--- src/rtl/digit_scan_pkg.sv ---
// ============================================================================
// Module   : digit_scan_pkg
// Purpose  : Shared types, constants and segment table for the digit scanner.
// Revision : 1.0  initial release
// ============================================================================
`default_nettype none

package digit_scan_pkg;

  typedef enum logic [0:0] {
    IDLE = 1'b0,
    SCAN = 1'b1
  } state_e;

  localparam logic [1:0] SEL_OFF   = 2'd3;
  localparam logic [6:0] SEG_BLANK = 7'b1111111;
  localparam logic [6:0] SEG_DASH  = 7'b0111111;

  // Active-low {g,f,e,d,c,b,a}, entry i is the glyph for digit i.
  localparam logic [0:9][6:0] DIGIT_SEG = {
    7'b1000000, 7'b1111001, 7'b0100100, 7'b0110000, 7'b0011001,
    7'b0010010, 7'b0000010, 7'b1111000, 7'b0000000, 7'b0010000
  };

  function automatic logic [6:0] bcd_pattern(input logic [3:0] nib);
    if (nib > 4'd9) begin
      return SEG_DASH;
    end
    return DIGIT_SEG[nib];
  endfunction

endpackage

`default_nettype wire

--- src/rtl/bcd_to_seg.sv ---
// ============================================================================
// Module   : bcd_to_seg
// Purpose  : Nibble to active-low seven-segment pattern; non-BCD shows a dash.
// Revision : 1.0  initial release
// ============================================================================
`default_nettype none

module bcd_to_seg
  import digit_scan_pkg::*;
(
  input  logic [3:0] nib_i,
  output logic [6:0] seg_o
);

  assign seg_o = bcd_pattern(nib_i);

endmodule

`default_nettype wire

--- src/rtl/digit_scan_ctrl.sv ---
// ============================================================================
// Module   : digit_scan_ctrl
// Purpose  : 3-digit multiplexed display scanner with frame-aligned loading.
//            Optional LEADING_ZERO_BLANK_EN blanks leading zero digits.
// Revision : 1.0  initial release
// ============================================================================
`default_nettype none

module digit_scan_ctrl
  import digit_scan_pkg::*;
#(
  parameter int CLK_DIV   = 50000,
  parameter int GUARD     = 4,
  parameter int DEC_WIDTH = 2
) (
  input  logic                 clk,
  input  logic                 rst,
  input  logic [11:0]          bcd_in,
  input  logic                 bcd_valid,
  output logic                 bcd_ready,
  output logic [DEC_WIDTH-1:0] digit_sel,
  output logic [6:0]           seg_out
);

  localparam int              CNT_W     = $clog2(CLK_DIV);
  localparam logic [CNT_W-1:0] CNT_MAX   = CNT_W'(CLK_DIV - 1);
  localparam logic [CNT_W-1:0] GUARD_CNT = CNT_W'(GUARD);

  state_e                 state_q, state_d;
  logic [1:0]             slot_q, slot_d;
  logic [CNT_W-1:0]       cnt_q, cnt_d;
  logic [11:0]            disp_q, disp_d;
  logic [DEC_WIDTH-1:0]   sel_q, sel_d;
  logic [6:0]             seg_q, seg_d;

  logic                   frame_end;
  logic                   xfer;
  logic [3:0]             nib;
  logic [6:0]             nib_seg;
  logic                   lz_blank;

  assign frame_end = (state_q == SCAN) && (slot_q == 2'd2) && (cnt_q == CNT_MAX);
  assign bcd_ready = (state_q == IDLE) || frame_end;
  assign xfer      = bcd_valid && bcd_ready;

  always_comb begin
    state_d = state_q;
    slot_d  = slot_q;
    cnt_d   = cnt_q;
    disp_d  = disp_q;
    case (state_q)
      IDLE: begin
        if (xfer) begin
          state_d = SCAN;
          slot_d  = 2'd0;
          cnt_d   = '0;
          disp_d  = bcd_in;
        end
      end
      SCAN: begin
        if (cnt_q == CNT_MAX) begin
          cnt_d  = '0;
          slot_d = (slot_q == 2'd2) ? 2'd0 : slot_q + 2'd1;
          if (xfer) begin
            disp_d = bcd_in;
          end
        end else begin
          cnt_d = cnt_q + 1'b1;
        end
      end
      default: state_d = IDLE;
    endcase
  end

  // Outputs are decoded from the next position so they register on the
  // same edge as the counters and line up with the cycle they describe.
  always_comb begin
    case (slot_d)
      2'd0:    nib = disp_d[3:0];
      2'd1:    nib = disp_d[7:4];
      default: nib = disp_d[11:8];
    endcase
  end

  bcd_to_seg u_bcd_to_seg (
    .nib_i (nib),
    .seg_o (nib_seg)
  );

`ifdef LEADING_ZERO_BLANK_EN
  always_comb begin
    lz_blank = 1'b0;
    if ((slot_d == 2'd2) && (disp_d[11:8] == 4'd0)) begin
      lz_blank = 1'b1;
    end else if ((slot_d == 2'd1) && (disp_d[11:4] == 8'd0)) begin
      lz_blank = 1'b1;
    end
  end
`else
  assign lz_blank = 1'b0;
`endif

  always_comb begin
    sel_d = DEC_WIDTH'(SEL_OFF);
    seg_d = SEG_BLANK;
    if ((state_d == SCAN) && (cnt_d >= GUARD_CNT)) begin
      sel_d = DEC_WIDTH'(slot_d);
      seg_d = lz_blank ? SEG_BLANK : nib_seg;
    end
  end

  always_ff @(posedge clk) begin
    if (rst) begin
      state_q <= IDLE;
      slot_q  <= 2'd0;
      cnt_q   <= '0;
      disp_q  <= '0;
      sel_q   <= DEC_WIDTH'(SEL_OFF);
      seg_q   <= SEG_BLANK;
    end else begin
      state_q <= state_d;
      slot_q  <= slot_d;
      cnt_q   <= cnt_d;
      disp_q  <= disp_d;
      sel_q   <= sel_d;
      seg_q   <= seg_d;
    end
  end

  assign digit_sel = sel_q;
  assign seg_out   = seg_q;

endmodule

`default_nettype wire

--- config.mk ---
export PLATFORM = ihp-sg13g2
export DESIGN_NAME = digit_scan_ctrl
export DESIGN_NICKNAME = d
export VERILOG_FILES = /design/src/rtl/digit_scan_pkg.sv /design/src/rtl/bcd_to_seg.sv /design/src/rtl/digit_scan_ctrl.sv
export SDC_FILE = /design/constraint.sdc
export NUM_CORES = 1
export LEC_CHECK = 0
export BUFFER_PORTS_ARGS = -buffer_cell sg13g2_buf_1
export CORE_UTILIZATION = 55
export CTS_BUF_LIST = sg13g2_buf_8
export DETAILED_ROUTE_END_ITERATION = 16
export GPL_TIMING_DRIVEN = 1
export PLACE_DENSITY_LB_ADDON = 0.12
export SYNTH_ARGS = -nofsm -noshare
export SYNTH_HDL_FRONTEND = slang
export SYNTH_SLANG_ARGS = --single-unit
--- constraint.sdc ---
create_clock -name clk -period 2.6 [get_ports clk]
set_clock_uncertainty 0.2 [all_clocks]
set_input_delay 0.39 -clock clk [delete_from_list [all_inputs] [get_ports clk]]
set_output_delay 0.39 -clock clk [all_outputs]
set_load 0.1 [all_outputs]
# [Word-level counts from Yosys, hierarchy flattened]
# Memories as Yosys holds them, arrays and structs flattened.
# Index checks and enable logic that the tools add are counted.
[word_totals] mem_count=1 mem_bits_ro=112 reg_bits=40 elab_cells=43 input_bits=15
[mem_list] name="(no name shown)" depth=16 width=7 read_ports=1 rd_clocked_by_memory_dff=0 wr=0 line_no="digit_scan_pkg.sv:29" source="return DIGIT_SEG[nib];"
[op_classes] eq_ne=3 bitwise=3 n_addsub=2 n_reduce_logical=7 magnitude_cmp=3 mux=18
[ops] op="2-to-1 mux 16 bit" n=2
[ops] op="case mux 16 bit (2 select lines)" n=1
[ops] op="2-to-1 mux 7 bit" n=4
[ops] op="2-to-1 mux 12 bit" n=2
[ops] op="case mux 12 bit (2 select lines)" n=1
[ops] op="adder 16 x 1 -> 16 bit, second input constant" n=1
[ops] op="== test 16 bit, second input constant" n=1
[ops] op=">= comparator 16 x 3 -> 1 bit, second input constant" n=1
[ops] op="case mux 4 bit (2 select lines)" n=1
[ops] op="2-to-1 mux 2 bit" n=3
[ops] op=">= comparator 5 bit, second input constant" n=1
[ops] op="inverter 4 -> 5 bit" n=1
[ops] op="> comparator 4 bit, second input constant" n=1
[ops] op="logical AND 1 bit" n=4
[ops] op="case mux 2 bit (2 select lines)" n=1
[ops] op="2-to-1 mux 1 bit" n=3
[ops] op="adder 2 x 1 -> 2 bit, second input constant" n=1
[ops] op="== test 2 x 1 -> 1 bit, second input constant" n=1
[ops] op="== test 2 bit, second input constant" n=1
[ops] op="logical NOT 2 bit" n=1
[ops] op="inverter 1 bit" n=2
[ops] op="OR reduction 2 bit" n=1
[ops] op="logical OR 1 bit" n=1

# [Depth between registers and ports, before layout]
# Gate-level depths: netlist of the first run.
[logic_depth] ltp_word=14 depth_mapped=13 ltp_nobuf=9

# [Cells and area by module]
# From an unflattened synthesis of the first run, not the netlist that was laid out.
[hier_totals] cells_unflattened=300 hier_area_um2=4635.4
[by_module_without_submodules] module="digit_scan_ctrl" area_each_um2=4383.3 cells_per_inst=276 instances=1
[by_module_without_submodules] module="bcd_to_seg" area_each_um2=252.1 cells_per_inst=24 instances=1

# [Worst setup path before layout of the first run]
# OpenSTA, ideal clock, no wires.
[synth_path] path_type="register to output" from="reg cnt_q[0]" to="out bcd_ready" required_time_ns=2.010 path_slack_ns=0.420 arrival_time_ns=1.590 path_stages_with_launch=7 cell_sequence="dfrbpq_1 > and4_1 > buf_8 > nand4_1 > nor2_1 > nand2_1 > o21ai_1"
[synth_between] elab_chain_cells=3
[synth_rtl] element="from (decl)" line_no="digit_scan_ctrl.sv:31" source="logic [CNT_W-1:0] cnt_q, cnt_d;"
[synth_rtl] element="from (signal assigned)" line_no="digit_scan_ctrl.sv:123" source="cnt_q <= cnt_d;"
[synth_rtl] element="== test 16 bit" line_no="digit_scan_ctrl.sv:42" source="assign frame_end = (state_q == SCAN) && (slot_q == 2'd2) && (cnt_q == CNT_MAX);"
[synth_rtl] element="logical AND 1 bit" line_no="digit_scan_ctrl.sv:42"
[synth_rtl] element="logical OR 1 bit" line_no="digit_scan_ctrl.sv:43" source="assign bcd_ready = (state_q == IDLE) || frame_end;"
[synth_rtl] element="to (decl)" line_no="digit_scan_ctrl.sv:20" source="output logic bcd_ready,"
# Every way passes these cells.

# [Final worst setup path of the first run]
[layout_path] from="reg cnt_q[2]" to="out bcd_ready"
# The elaborated chain is that of the path after synthesis.

==> metrics.txt, run 1 <==
# TYPE chip_impl_metric gauge
chip_impl_info{name="postSynth.topFlopCell",value="sg13g2_dfrbpq_1"} 1
chip_impl_metric{name="drv_fanout",unit=""} 0
chip_impl_metric{name="layout.nets",unit=""} 397
chip_impl_metric{name="grt_antenna_before_repair",unit=""} 0
chip_impl_metric{name="use_metal2",unit="%"} 18.4
chip_impl_metric{name="global_route.usage.total",unit="%"} 7.70
chip_impl_metric{name="detailroute.wirelength.metal4",unit="um"} 233
chip_impl_metric{name="yosys_warnings",unit=""} 1
chip_impl_metric{name="detail_route.wirelength.metal2",unit="um"} 4080
chip_impl_info{name="mostFrequentLayoutCells",value="sg13g2_buf_1 (45), sg13g2_nor2_1 (40), sg13g2_dfrbpq_1 (40), sg13g2_tiehi (40), sg13g2_a21oi_1 (38)"} 1
chip_impl_metric{name="maxCapViolations",unit=""} 0
chip_impl_metric{name="fill_cell_count",unit=""} 426
chip_impl_metric{name="finalWeightedCongestion",unit=""} 0.478
chip_impl_metric{name="worst_ir_drop_vdd",unit="mV"} 3.45
chip_impl_metric{name="slew-limit-headroom",unit="%"} 82.0
chip_impl_metric{name="clock-sinks",unit=""} 40
chip_impl_metric{name="first_global_vias",unit=""} 2343
chip_impl_metric{name="drv_slew",unit=""} 0
chip_impl_metric{name="cts_max_path_buffers",unit=""} 2
chip_impl_info{name="timing.critical_path.from_type",value="flip-flop"} 1
chip_impl_metric{name="wl_metal3",unit="um"} 3990
chip_impl_metric{name="antenna_left",unit=""} 0
chip_impl_metric{name="floorplan.die_area",unit="sq um"} 15800
chip_impl_metric{name="final_layout_size_suffix_gt1_share",unit="%"} 4.47
chip_impl_metric{name="yosys_register_bits",unit=""} 40
chip_impl_metric{name="yosysSeqAreaShare",unit="%"} 43.3
chip_impl_metric{name="start_util",unit="%"} 57.7
chip_impl_metric{name="die_h",unit="um"} 126
chip_impl_info{name="setup.worst_path.end_class",value="output pin"} 1
chip_impl_metric{name="grt.metal3_usage",unit="%"} 12.8
chip_impl_info{name="tritoncts",value="done"} 1
chip_impl_info{name="layout.cells.most_common",value="sg13g2_buf_1"} 1
chip_impl_info{name="critical_path_class",value="flip-flop to output pin"} 1
chip_impl_metric{name="numPortBuffers",unit=""} 24
chip_impl_metric{name="row_count",unit=""} 23
chip_impl_metric{name="first_pass_iters",unit=""} 4
chip_impl_metric{name="finalSetupTns",unit="ns"} 0
chip_impl_metric{name="clk_pin_slew_worst_paths",unit="ns"} 0.03
chip_impl_metric{name="powerDensity",unit="nW/um^2"} 268
chip_impl_metric{name="yosys.area.top_type_share",unit="%"} 43.3
chip_impl_info{name="cts_root_buffer",value="sg13g2_buf_8"} 1
chip_impl_metric{name="route.final.wire_length",unit="um"} 8300
chip_impl_metric{name="combined_area_of_all_synthesized_cells",unit="sq um"} 4530
chip_impl_metric{name="maxClockFrequency",unit="GHz"} 0.430
chip_impl_metric{name="synth.lib_cells_used.distinct",unit=""} 32
chip_impl_metric{name="timing.final.setup_violations",unit=""} 0
chip_impl_metric{name="timing.final.crit_share",unit="%"} 89.5
chip_impl_info{name="critical_path.most_common_cell",value="sg13g2_buf_1"} 1
chip_impl_info{name="rsz0062_at_grt",value="false"} 1
chip_impl_metric{name="globalRouteOverflowTotal",unit=""} 0
chip_impl_metric{name="antenna_cells",unit=""} 0
chip_impl_metric{name="floorplan.tapcells",unit=""} 0
chip_impl_metric{name="p_total",unit="mW"} 1.38
chip_impl_metric{name="grt_first_pass_wirelength",unit="um"} 13600
chip_impl_metric{name="cts.hold.buffers_added",unit=""} 0
chip_impl_metric{name="post_cts.resized_instances",unit=""} 0
chip_impl_metric{name="placeableCoreArea",unit="sq um"} 7850
chip_impl_metric{name="initialDrtViolationCount",unit=""} 142
chip_impl_info{name="gr_busiest_metal",value="Metal2"} 1
chip_impl_metric{name="tightestPinTransition",unit="ns"} 0.452
chip_impl_info{name="post_synth_main_area_contributors",value="sg13g2_dfrbpq_1 (43%), sg13g2_a21oi_1 (7.6%), sg13g2_o21ai_1 (6.6%)"} 1
chip_impl_info{name="crit_slowest_cell",value="sg13g2_buf_1"} 1
chip_impl_metric{name="ctsHtreeMaxLevel",unit=""} 3
chip_impl_metric{name="drt-wirelength-per-cell",unit="um"} 21.8
chip_impl_metric{name="gr-usage-metal4",unit="%"} 0.302
chip_impl_info{name="post-synth-top-area-cell",value="sg13g2_dfrbpq_1"} 1
chip_impl_metric{name="critPathMaxStageDelay",unit="ns"} 0.37
chip_impl_metric{name="vias_cell",unit=""} 6.12
chip_impl_metric{name="cts_buffers",unit=""} 9
chip_impl_metric{name="arrival",unit="ns"} 1.74
chip_impl_metric{name="grt_max_degree",unit=""} 9
chip_impl_metric{name="crit_path_max_fanout",unit=""} 8
chip_impl_info{name="outcome",value="complete, no violations"} 1
chip_impl_metric{name="die_w",unit="um"} 126
chip_impl_info{name="holdCritPathClass",value="flip-flop to flip-flop"} 1
chip_impl_metric{name="postSynthCellCount",unit=""} 305
chip_impl_metric{name="vias",unit=""} 2325
chip_impl_metric{name="hpwl",unit="um"} 6480
chip_impl_info{name="crit_chain",value="and4_1, buf_1, nand4_1, nor2_1, nand2_1, o21ai_1, buf_1"} 1
chip_impl_metric{name="leakagePower",unit="nW"} 188
chip_impl_metric{name="synth_area_per_cell",unit="sq um"} 14.8
chip_impl_metric{name="clkLatencyLatePin",unit="ns"} 0.17
chip_impl_metric{name="cp.required",unit="ns"} 2.01
chip_impl_metric{name="postCtsSetupRepairBufs",unit=""} 0
chip_impl_metric{name="area_growth_syn_to_fin",unit="%"} 13.6
chip_impl_metric{name="finalHoldViolations",unit=""} 0
chip_impl_metric{name="period_minus_slack",unit="ns"} 2.33
chip_impl_metric{name="remaining_drc_errors",unit=""} 0
chip_impl_metric{name="top_level_ports",unit=""} 25
## final timing paths
check                 start         end  slack [ns]  depth (start not counted)
setup / recovery   cnt_q[2]   bcd_ready        0.27                          7
hold / removal    disp_q[5]   disp_q[5]        0.10                          2
setup reg to reg  cnt_q[10]  seg_out[5]        0.34                         10
hold reg to reg   disp_q[5]   disp_q[5]        0.10                          2
## through the flow
stage,hold slack (ns),util (%),setup slack [ns],instance area (sq um),instances
2_1_floorplan,0.0807,-,0.420,4810,344
4_1_cts,0.108,65.5,0.281,5140,380
5_1_grt,0.125,65.5,0.113,5140,380
3_3_place_gp,0.0937,62.8,0.373,4930,371
6_report,0.100,65.5,0.273,5140,380
3_5_place_dp,0.101,62.8,0.313,4930,371
## state kept, by name, summed over array words and instances, names as in the netlist
signal     flops
seg_out        7
cnt_q         16
disp_q        12
slot_q         2
state_q        1
digit_sel      2
## critical path: cells and delay by family (launching register included)
kind,cells,cell delay [ns]
AND/OR/NAND/NOR,4,0.67
buffers and inverters,2,0.54
flip-flops,1,0.26
AO/OA/AOI/OAI,1,0.09
## metal layers
layer   vias to the layer above  part of all wire (%)
Metal2                     1039                    49
Metal4                        0                   2.8
Metal5                        -                     0
Metal1                     1238                     -
Metal3                       48                    48
## report_power, final
part,switching [mW],internal [mW]
Clock,0.162,0.254
Combinational,0.0851,0.0325
Sequential,0.00565,0.837
Total,0.253,1.12
## logic make-up (layout without fill, tap and decap cells)
group | Yosys count | count (layout) | share of synthesized area (%)
buffers and inverters | 28 | 64 | 5.77
other | 1 | 40 | 0.160
flip-flops | 40 | 40 | 43.3
multiplexers | 4 | 4 | 1.60
AO/OA/AOI/OAI | 91 | 91 | 19.8
AND/OR/NAND/NOR | 136 | 136 | 27.7
XOR/XNOR | 5 | 5 | 1.60
## cell usage after synthesis (3+ instances only)
cell	count
sg13g2_a21oi_1	38
sg13g2_a221oi_1	9
sg13g2_a22oi_1	10
sg13g2_and2_1	4
sg13g2_and3_1	5
sg13g2_and4_1	5
sg13g2_buf_1	9
sg13g2_buf_2	3
sg13g2_buf_4	3
sg13g2_buf_8	3
sg13g2_dfrbpq_1	40
sg13g2_inv_1	10
sg13g2_mux2_1	4
sg13g2_nand2_1	22
sg13g2_nand2b_1	3
sg13g2_nand3_1	16
sg13g2_nand4_1	5
sg13g2_nor2_1	40
sg13g2_nor2b_1	4
sg13g2_nor3_1	11
sg13g2_nor3_2	4
sg13g2_nor4_1	3
sg13g2_o21ai_1	33
sg13g2_or3_1	5
sg13g2_xnor2_1	5
## area by class of cell
| type | count | area (sq um) | area share, % |
|---|---|---|---|
| multi-input combinational | 236 | 2300 | 44.7 |
| sequential | 40 | 1960 | 38.1 |
| timing repair buffer | 45 | 327 | 6.35 |
| tie | 40 | 290 | 5.65 |
| clock buffer | 9 | 212 | 4.13 |
| inverter | 10 | 54.4 | 1.06 |
Note: power is estimated with default switching activity, not from simulation.
==> inputs of run 2 (changes only) <==
==> constraint.sdc (replaced) <==
create_clock -name clk -period 2.1 [get_ports clk]
set_clock_uncertainty 0.2 [all_clocks]
set_input_delay 0.315 -clock clk [delete_from_list [all_inputs] [get_ports clk]]
set_output_delay 0.315 -clock clk [all_outputs]
set_load 0.1 [all_outputs]
==> metrics.txt, run 2 (synthesis gave the netlist of run 1 again) <==
# TYPE chip_impl_metric gauge
chip_impl_metric{name="placeableCoreArea",unit="sq um"} 7850
chip_impl_info{name="tritoncts",value="done"} 1
chip_impl_metric{name="grt_max_degree",unit=""} 9
chip_impl_metric{name="antenna_cells",unit=""} 0
chip_impl_metric{name="first_pass_iters",unit=""} 4
chip_impl_info{name="timing.critical_path.from_type",value="flip-flop"} 1
chip_impl_metric{name="floorplan.tapcells",unit=""} 0
chip_impl_metric{name="pwr-share-comb",unit="%"} 9.4
chip_impl_metric{name="finalHoldViolations",unit=""} 0
chip_impl_metric{name="leakagePower",unit="nW"} 172
chip_impl_metric{name="clkLatencyLatePin",unit="ns"} 0.17
chip_impl_metric{name="largest_register_ff_count",unit=""} 16
chip_impl_info{name="critical_path_class",value="flip-flop to flip-flop"} 1
chip_impl_metric{name="finalSetupTns",unit="ns"} 0
chip_impl_metric{name="drt-wirelength-per-cell",unit="um"} 20.7
chip_impl_metric{name="floorplan.die_area",unit="sq um"} 15800
chip_impl_metric{name="dp.cells",unit=""} 398
chip_impl_metric{name="tightestPinTransition",unit="ns"} 0.426
chip_impl_metric{name="antenna_left",unit=""} 0
chip_impl_info{name="outcome",value="complete, no violations"} 1
chip_impl_metric{name="drv_fanout",unit=""} 0
chip_impl_metric{name="period_minus_slack",unit="ns"} 2.01
chip_impl_metric{name="final_cell_count_no_fill",unit=""} 415
chip_impl_metric{name="start_util",unit="%"} 57.7
chip_impl_metric{name="die_w",unit="um"} 126
chip_impl_metric{name="drv_slew",unit=""} 0
chip_impl_metric{name="cts_buffers",unit=""} 9
chip_impl_metric{name="layout.nets",unit=""} 432
chip_impl_info{name="layout.cells.most_common",value="sg13g2_buf_1"} 1
chip_impl_metric{name="arrival",unit="ns"} 1.85
chip_impl_metric{name="area_growth_syn_to_fin",unit="%"} 20.7
chip_impl_metric{name="vias_cell",unit=""} 6.02
chip_impl_metric{name="cts_max_path_buffers",unit=""} 2
chip_impl_metric{name="slew-limit-headroom",unit="%"} 83.0
chip_impl_metric{name="timing.final.setup_violations",unit=""} 0
chip_impl_metric{name="final_layout_size_suffix_gt1_share",unit="%"} 7.47
chip_impl_metric{name="powerDensity",unit="nW/um^2"} 311
chip_impl_metric{name="vias",unit=""} 2500
chip_impl_metric{name="power_frac_clock",unit="%"} 29.3
chip_impl_metric{name="route.final.wire_length",unit="um"} 8580
chip_impl_metric{name="clock-sinks",unit=""} 40
chip_impl_metric{name="timing.hold.ws",unit="ns"} 0.109
chip_impl_metric{name="timing.final.crit_share",unit="%"} 95.8
chip_impl_metric{name="netSwitchingFraction",unit="%"} 17.7
chip_impl_metric{name="hpwl",unit="um"} 6790
chip_impl_metric{name="remaining_drc_errors",unit=""} 0
chip_impl_info{name="holdCritPathClass",value="flip-flop to flip-flop"} 1
chip_impl_metric{name="initialDrtViolationCount",unit=""} 133
chip_impl_metric{name="switchingPower",unit="mW"} 0.300
chip_impl_metric{name="row_count",unit=""} 23
chip_impl_info{name="mostFrequentLayoutCells",value="sg13g2_buf_1 (72), sg13g2_dfrbpq_1 (40), sg13g2_tiehi (40)"} 1
chip_impl_metric{name="cellInternalPower",unit="mW"} 1.40
chip_impl_metric{name="globalRouteOverflowTotal",unit=""} 0
chip_impl_metric{name="clk_pin_slew_worst_paths",unit="ns"} 0.03
chip_impl_metric{name="maxClockFrequency",unit="GHz"} 0.497
chip_impl_metric{name="worst_ir_drop_vdd",unit="mV"} 3.68
chip_impl_metric{name="finalWeightedCongestion",unit=""} 0.473
chip_impl_info{name="setup.worst_path.end_class",value="flip-flop"} 1
chip_impl_metric{name="power.sequential.fraction",unit="%"} 61.4
chip_impl_metric{name="first_global_vias",unit=""} 2483
chip_impl_info{name="cts_root_buffer",value="sg13g2_buf_8"} 1
chip_impl_metric{name="design_area",unit="sq um"} 5460
chip_impl_metric{name="cp.required",unit="ns"} 1.94
chip_impl_metric{name="crit_path_max_fanout",unit=""} 6
chip_impl_metric{name="numPortBuffers",unit=""} 24
chip_impl_metric{name="cts.hold.buffers_added",unit=""} 0
chip_impl_metric{name="top_level_ports",unit=""} 25
chip_impl_metric{name="ctsHtreeMaxLevel",unit=""} 3
chip_impl_metric{name="die_h",unit="um"} 126
chip_impl_metric{name="grt_first_pass_wirelength",unit="um"} 13900
chip_impl_metric{name="global_route.usage.total",unit="%"} 7.83
chip_impl_metric{name="maxCapViolations",unit=""} 0
chip_impl_metric{name="grt_antenna_before_repair",unit=""} 0
chip_impl_info{name="max_flop_register",value="cnt_q"} 1
chip_impl_metric{name="post_dp_cell_area",unit="sq um"} 5140
==> run 2: cell types whose count changed in the layout (fill, tap and decap cells not counted), moves of 2 or more <==
cell	before	now
sg13g2_buf_1	45	72
sg13g2_buf_2	0	4
sg13g2_buf_4	0	3
sg13g2_nor2_2	0	2
sg13g2_nor2_1	40	38
==> run 2: worst paths after layout <==
check,startpoint,endpoint,slack (ns),cells past startpoint
hold reg to reg,disp_q[8],disp_q[8],0.11,2
hold / removal,disp_q[8],disp_q[8],0.11,2
setup / recovery,cnt_q[13],seg_out[3],0.09,10
setup reg to reg,cnt_q[13],seg_out[3],0.09,10
==> run 2: timing repair <==
item,CTS,global route
gates resized for setup,0,8
endpoints found under the setup margin,0,9
setup buffers,0,8
==> run 2: per-layer routing <==
metal / track usage [%] / wire length (um)
Metal4: 0 / 229
Metal5: 0 / 0
Metal2: 18.5 / 4240
Metal3: 13.4 / 4120
==> run 2: critical path: stages (launching register included) <==
cell and delay (ns):
sg13g2_dfrbpq_1 0.21, sg13g2_nor2b_1 0.16, sg13g2_and4_2 0.28, sg13g2_nand3_1 0.18, sg13g2_buf_1 0.14, sg13g2_nand3_1 0.07, sg13g2_a21oi_1 0.10, sg13g2_nor3_2 0.24
sg13g2_nand2_2 0.11, sg13g2_a22oi_1 0.09, sg13g2_nand3_1 0.09
==> run 2: final cells by class <==
class | instances | area, sq um
fill | 404 | 2380
multi-input combinational | 236 | 2320
sequential | 40 | 1960
timing repair buffer | 80 | 626
tie | 40 | 290
clock buffer | 9 | 212
inverter | 10 | 54.4
==> run 2: through the flow <==
| step | total power [mW] | worst slack [ns] | utilization [%] |
|---|---|---|---|
| 2_1_floorplan | 1.16 | 0.00520 | - |
| 3_3_place_gp | 1.20 | 0.0265 | 65.5 |
| 3_5_place_dp | 1.20 | 0.0267 | 65.5 |
| 4_1_cts | 1.70 | 0.0150 | 68.2 |
| 5_1_grt | 1.76 | -0.0250 | 69.6 |
| 6_report | 1.70 | 0.0890 | 69.6 |
==> run 2: power groups by stage <==
| stage | registers (mW) | clock network [mW] | logic (mW) |
|---|---|---|---|
| after floorplan | 1.07 | 0 | 0.0881 |
| after global placement | 1.05 | 0 | 0.148 |
| after detailed placement | 1.05 | 0 | 0.150 |
| after CTS | 1.04 | 0.507 | 0.151 |
| after global routing | 1.04 | 0.542 | 0.174 |
| final | 1.04 | 0.497 | 0.159 |
==> inputs of run 3 (changes only) <==
--- a/config.mk
+++ b/config.mk
@@ -5,10 +5,10 @@
 export SDC_FILE = /design/constraint.sdc
 export NUM_CORES = 1
 export LEC_CHECK = 0
-export BUFFER_PORTS_ARGS = -buffer_cell sg13g2_buf_1
 export CORE_UTILIZATION = 55
 export CTS_BUF_LIST = sg13g2_buf_8
 export DETAILED_ROUTE_END_ITERATION = 16
+export DONT_BUFFER_PORTS = 1
 export GPL_TIMING_DRIVEN = 1
 export PLACE_DENSITY_LB_ADDON = 0.12
 export SYNTH_ARGS = -nofsm -noshare
==> metrics.txt, run 3 (synthesis gave the netlist of run 1 again) <==
# TYPE chip_impl_metric gauge
chip_impl_metric{name="final_layout_size_suffix_gt1_share",unit="%"} 10.8
chip_impl_metric{name="numPortBuffers",unit=""} 0
chip_impl_metric{name="route.final.wire_length",unit="um"} 8470
chip_impl_metric{name="clkLatencyLatePin",unit="ns"} 0.17
chip_impl_metric{name="floorplan.tapcells",unit=""} 0
chip_impl_metric{name="die_h",unit="um"} 126
chip_impl_info{name="timing.critical_path.from_type",value="flip-flop"} 1
chip_impl_metric{name="p_total",unit="mW"} 1.70
chip_impl_metric{name="drt-wirelength-per-cell",unit="um"} 21.2
chip_impl_metric{name="final_core_utilization",unit="%"} 69.0
chip_impl_metric{name="top_level_ports",unit=""} 25
chip_impl_metric{name="antenna_cells",unit=""} 0
chip_impl_metric{name="first_global_vias",unit=""} 2280
chip_impl_metric{name="timing.final.crit_share",unit="%"} 95.0
chip_impl_info{name="holdPathEnd",value="cnt_q[0]"} 1
chip_impl_metric{name="vias_cell",unit=""} 6.10
chip_impl_metric{name="drv_fanout",unit=""} 0
chip_impl_metric{name="grt_max_degree",unit=""} 32
chip_impl_info{name="mostFrequentLayoutCells",value="sg13g2_buf_1 (47), sg13g2_dfrbpq_1 (40), sg13g2_tiehi (40)"} 1
chip_impl_info{name="outcome",value="complete, no violations"} 1
chip_impl_metric{name="leakagePower",unit="nW"} 180
chip_impl_metric{name="grt_antenna_before_repair",unit=""} 0
chip_impl_metric{name="initialDrtViolationCount",unit=""} 111
chip_impl_metric{name="min_path_cells",unit=""} 1
chip_impl_metric{name="finalWeightedCongestion",unit=""} 0.474
chip_impl_info{name="crit-reg2reg-capture",value="seg_out[0]"} 1
chip_impl_metric{name="period_minus_slack",unit="ns"} 2.00
chip_impl_info{name="holdCritPathClass",value="input pin to flip-flop"} 1
chip_impl_info{name="worst_r2r_startpoint",value="cnt_q[2]"} 1
chip_impl_metric{name="timing.hold.ws",unit="ns"} 0.00331
chip_impl_metric{name="remaining_drc_errors",unit=""} 0
chip_impl_metric{name="cp.required",unit="ns"} 1.94
chip_impl_info{name="max_flop_register",value="cnt_q"} 1
chip_impl_metric{name="maxClockFrequency",unit="GHz"} 0.501
chip_impl_metric{name="start_util",unit="%"} 57.7
chip_impl_metric{name="floorplan.die_area",unit="sq um"} 15800
chip_impl_metric{name="multi_input_comb_area",unit="sq um"} 2340
chip_impl_metric{name="timing.final.setup_violations",unit=""} 0
chip_impl_info{name="holdCritStartpoint",value="rst"} 1
chip_impl_info{name="tritoncts",value="done"} 1
chip_impl_metric{name="area_growth_syn_to_fin",unit="%"} 19.6
chip_impl_metric{name="hpwl",unit="um"} 6300
chip_impl_metric{name="worst_ir_drop_vdd",unit="mV"} 3.57
chip_impl_metric{name="globalRouteOverflowTotal",unit=""} 0
chip_impl_metric{name="tightestPinTransition",unit="ns"} 0.422
chip_impl_info{name="critical_path_class",value="flip-flop to flip-flop"} 1
chip_impl_metric{name="grt_first_pass_wirelength",unit="um"} 13400
chip_impl_metric{name="ff_to_ff_path_depth",unit=""} 12
chip_impl_metric{name="clock-sinks",unit=""} 40
chip_impl_metric{name="ctsHtreeMaxLevel",unit=""} 3
chip_impl_metric{name="vias",unit=""} 2433
chip_impl_metric{name="cts_buffers",unit=""} 9
chip_impl_metric{name="placeableCoreArea",unit="sq um"} 7850
chip_impl_metric{name="layout.nets",unit=""} 416
chip_impl_metric{name="slew-limit-headroom",unit="%"} 83.2
chip_impl_metric{name="crit_path_max_fanout",unit=""} 5
chip_impl_metric{name="first_pass_iters",unit=""} 4
chip_impl_metric{name="maxCapViolations",unit=""} 0
chip_impl_info{name="cts_root_buffer",value="sg13g2_buf_8"} 1
chip_impl_metric{name="sequential_cell_area",unit="sq um"} 1960
chip_impl_metric{name="clk_pin_slew_worst_paths",unit="ns"} 0.03
chip_impl_info{name="setup.worst_path.end_class",value="flip-flop"} 1
chip_impl_info{name="layout.cells.most_common",value="sg13g2_buf_1"} 1
chip_impl_metric{name="drv_slew",unit=""} 0
chip_impl_metric{name="global_route.usage.total",unit="%"} 7.53
chip_impl_metric{name="antenna_left",unit=""} 0
chip_impl_metric{name="row_count",unit=""} 23
chip_impl_metric{name="die_w",unit="um"} 126
chip_impl_metric{name="finalHoldViolations",unit=""} 0
chip_impl_metric{name="cts_max_path_buffers",unit=""} 2
chip_impl_metric{name="arrival",unit="ns"} 1.83
chip_impl_metric{name="rrSetupSlack",unit="ns"} 0.10
chip_impl_metric{name="fill_cell_count",unit=""} 387
chip_impl_metric{name="powerDensity",unit="nW/um^2"} 315
chip_impl_metric{name="largest_register_ff_count",unit=""} 16
## run 3: changes by cell type in the layout (fill, tap and decap cells not counted), sizes merged
| cell | change |
|---|---|
| buf | -16 |
## run 3: worst max path at each step
stage | startpoint | end | slack, ns | depth (start not counted)
floorplan | cnt_q[0] | bcd_ready | 0.005 | 6
global route | cnt_q[2] | seg_out[3] | -0.02 | 11
global placement | cnt_q[2] | seg_out[3] | 0.06 | 10
CTS | cnt_q[2] | seg_out[3] | 0.009 | 10
detailed placement | cnt_q[2] | seg_out[3] | 0.02 | 10
finish | cnt_q[2] | seg_out[0] | 0.10 | 12
## run 3: worst max-delay path, cell delays in order, from the launching register on
cell and delay [ns]:
sg13g2_dfrbpq_1 0.19, sg13g2_and4_1 0.18, sg13g2_and4_2 0.23, sg13g2_buf_1 0.09, sg13g2_nand2_2 0.10, sg13g2_a221oi_1 0.18
sg13g2_buf_2 0.14, sg13g2_a21oi_2 0.05, sg13g2_or3_1 0.22, sg13g2_buf_1 0.09, sg13g2_a21oi_1 0.07, sg13g2_nor2_1 0.05
sg13g2_o21ai_1 0.08
## run 3: layer usage
metal	up-vias	part of all wire [%]	global-route usage [%]	wire length [um]
Metal5	-	0	0	0
Metal4	0	3.3	0	278
Metal2	1092	51	18.7	4320
Metal1	1283	-	-	-
Metal3	58	46	12.2	3870
## run 3: repair_timing
action,in CTS,in global routing
setup buffers,0,15
hold buffers,0,0
setup endpoints to repair,0,10
endpoints found under the hold margin,0,0
gates resized for setup,0,10
## run 3: power by group
part           switching [mW]  total [mW]  internal (mW)
sequential             0.0286        1.07           1.04
clock                   0.196       0.511          0.314
combinational          0.0793       0.128         0.0488
## run 3: metrics by stage
step | cells | worst slack, ns | cell area, sq um | TNS, ns
global placement | 375 | 0.0628 | 4990 | 0
finish | 399 | 0.105 | 5410 | 0
CTS | 384 | 0.00864 | 5210 | 0
detailed placement | 375 | 0.0208 | 4990 | 0
floorplan | 344 | 0.00520 | 4810 | 0
global route | 399 | -0.0236 | 5410 | -0.0286
## run 3: cell type report
type | count | share of cell area [%]
Multi-Input combinational cell | 236 | 43.2
Inverter | 10 | 1.01
Clock buffer | 9 | 3.92
Sequential cell | 40 | 36.2
Timing Repair Buffer | 64 | 10.4
Tie cell | 40 | 5.36
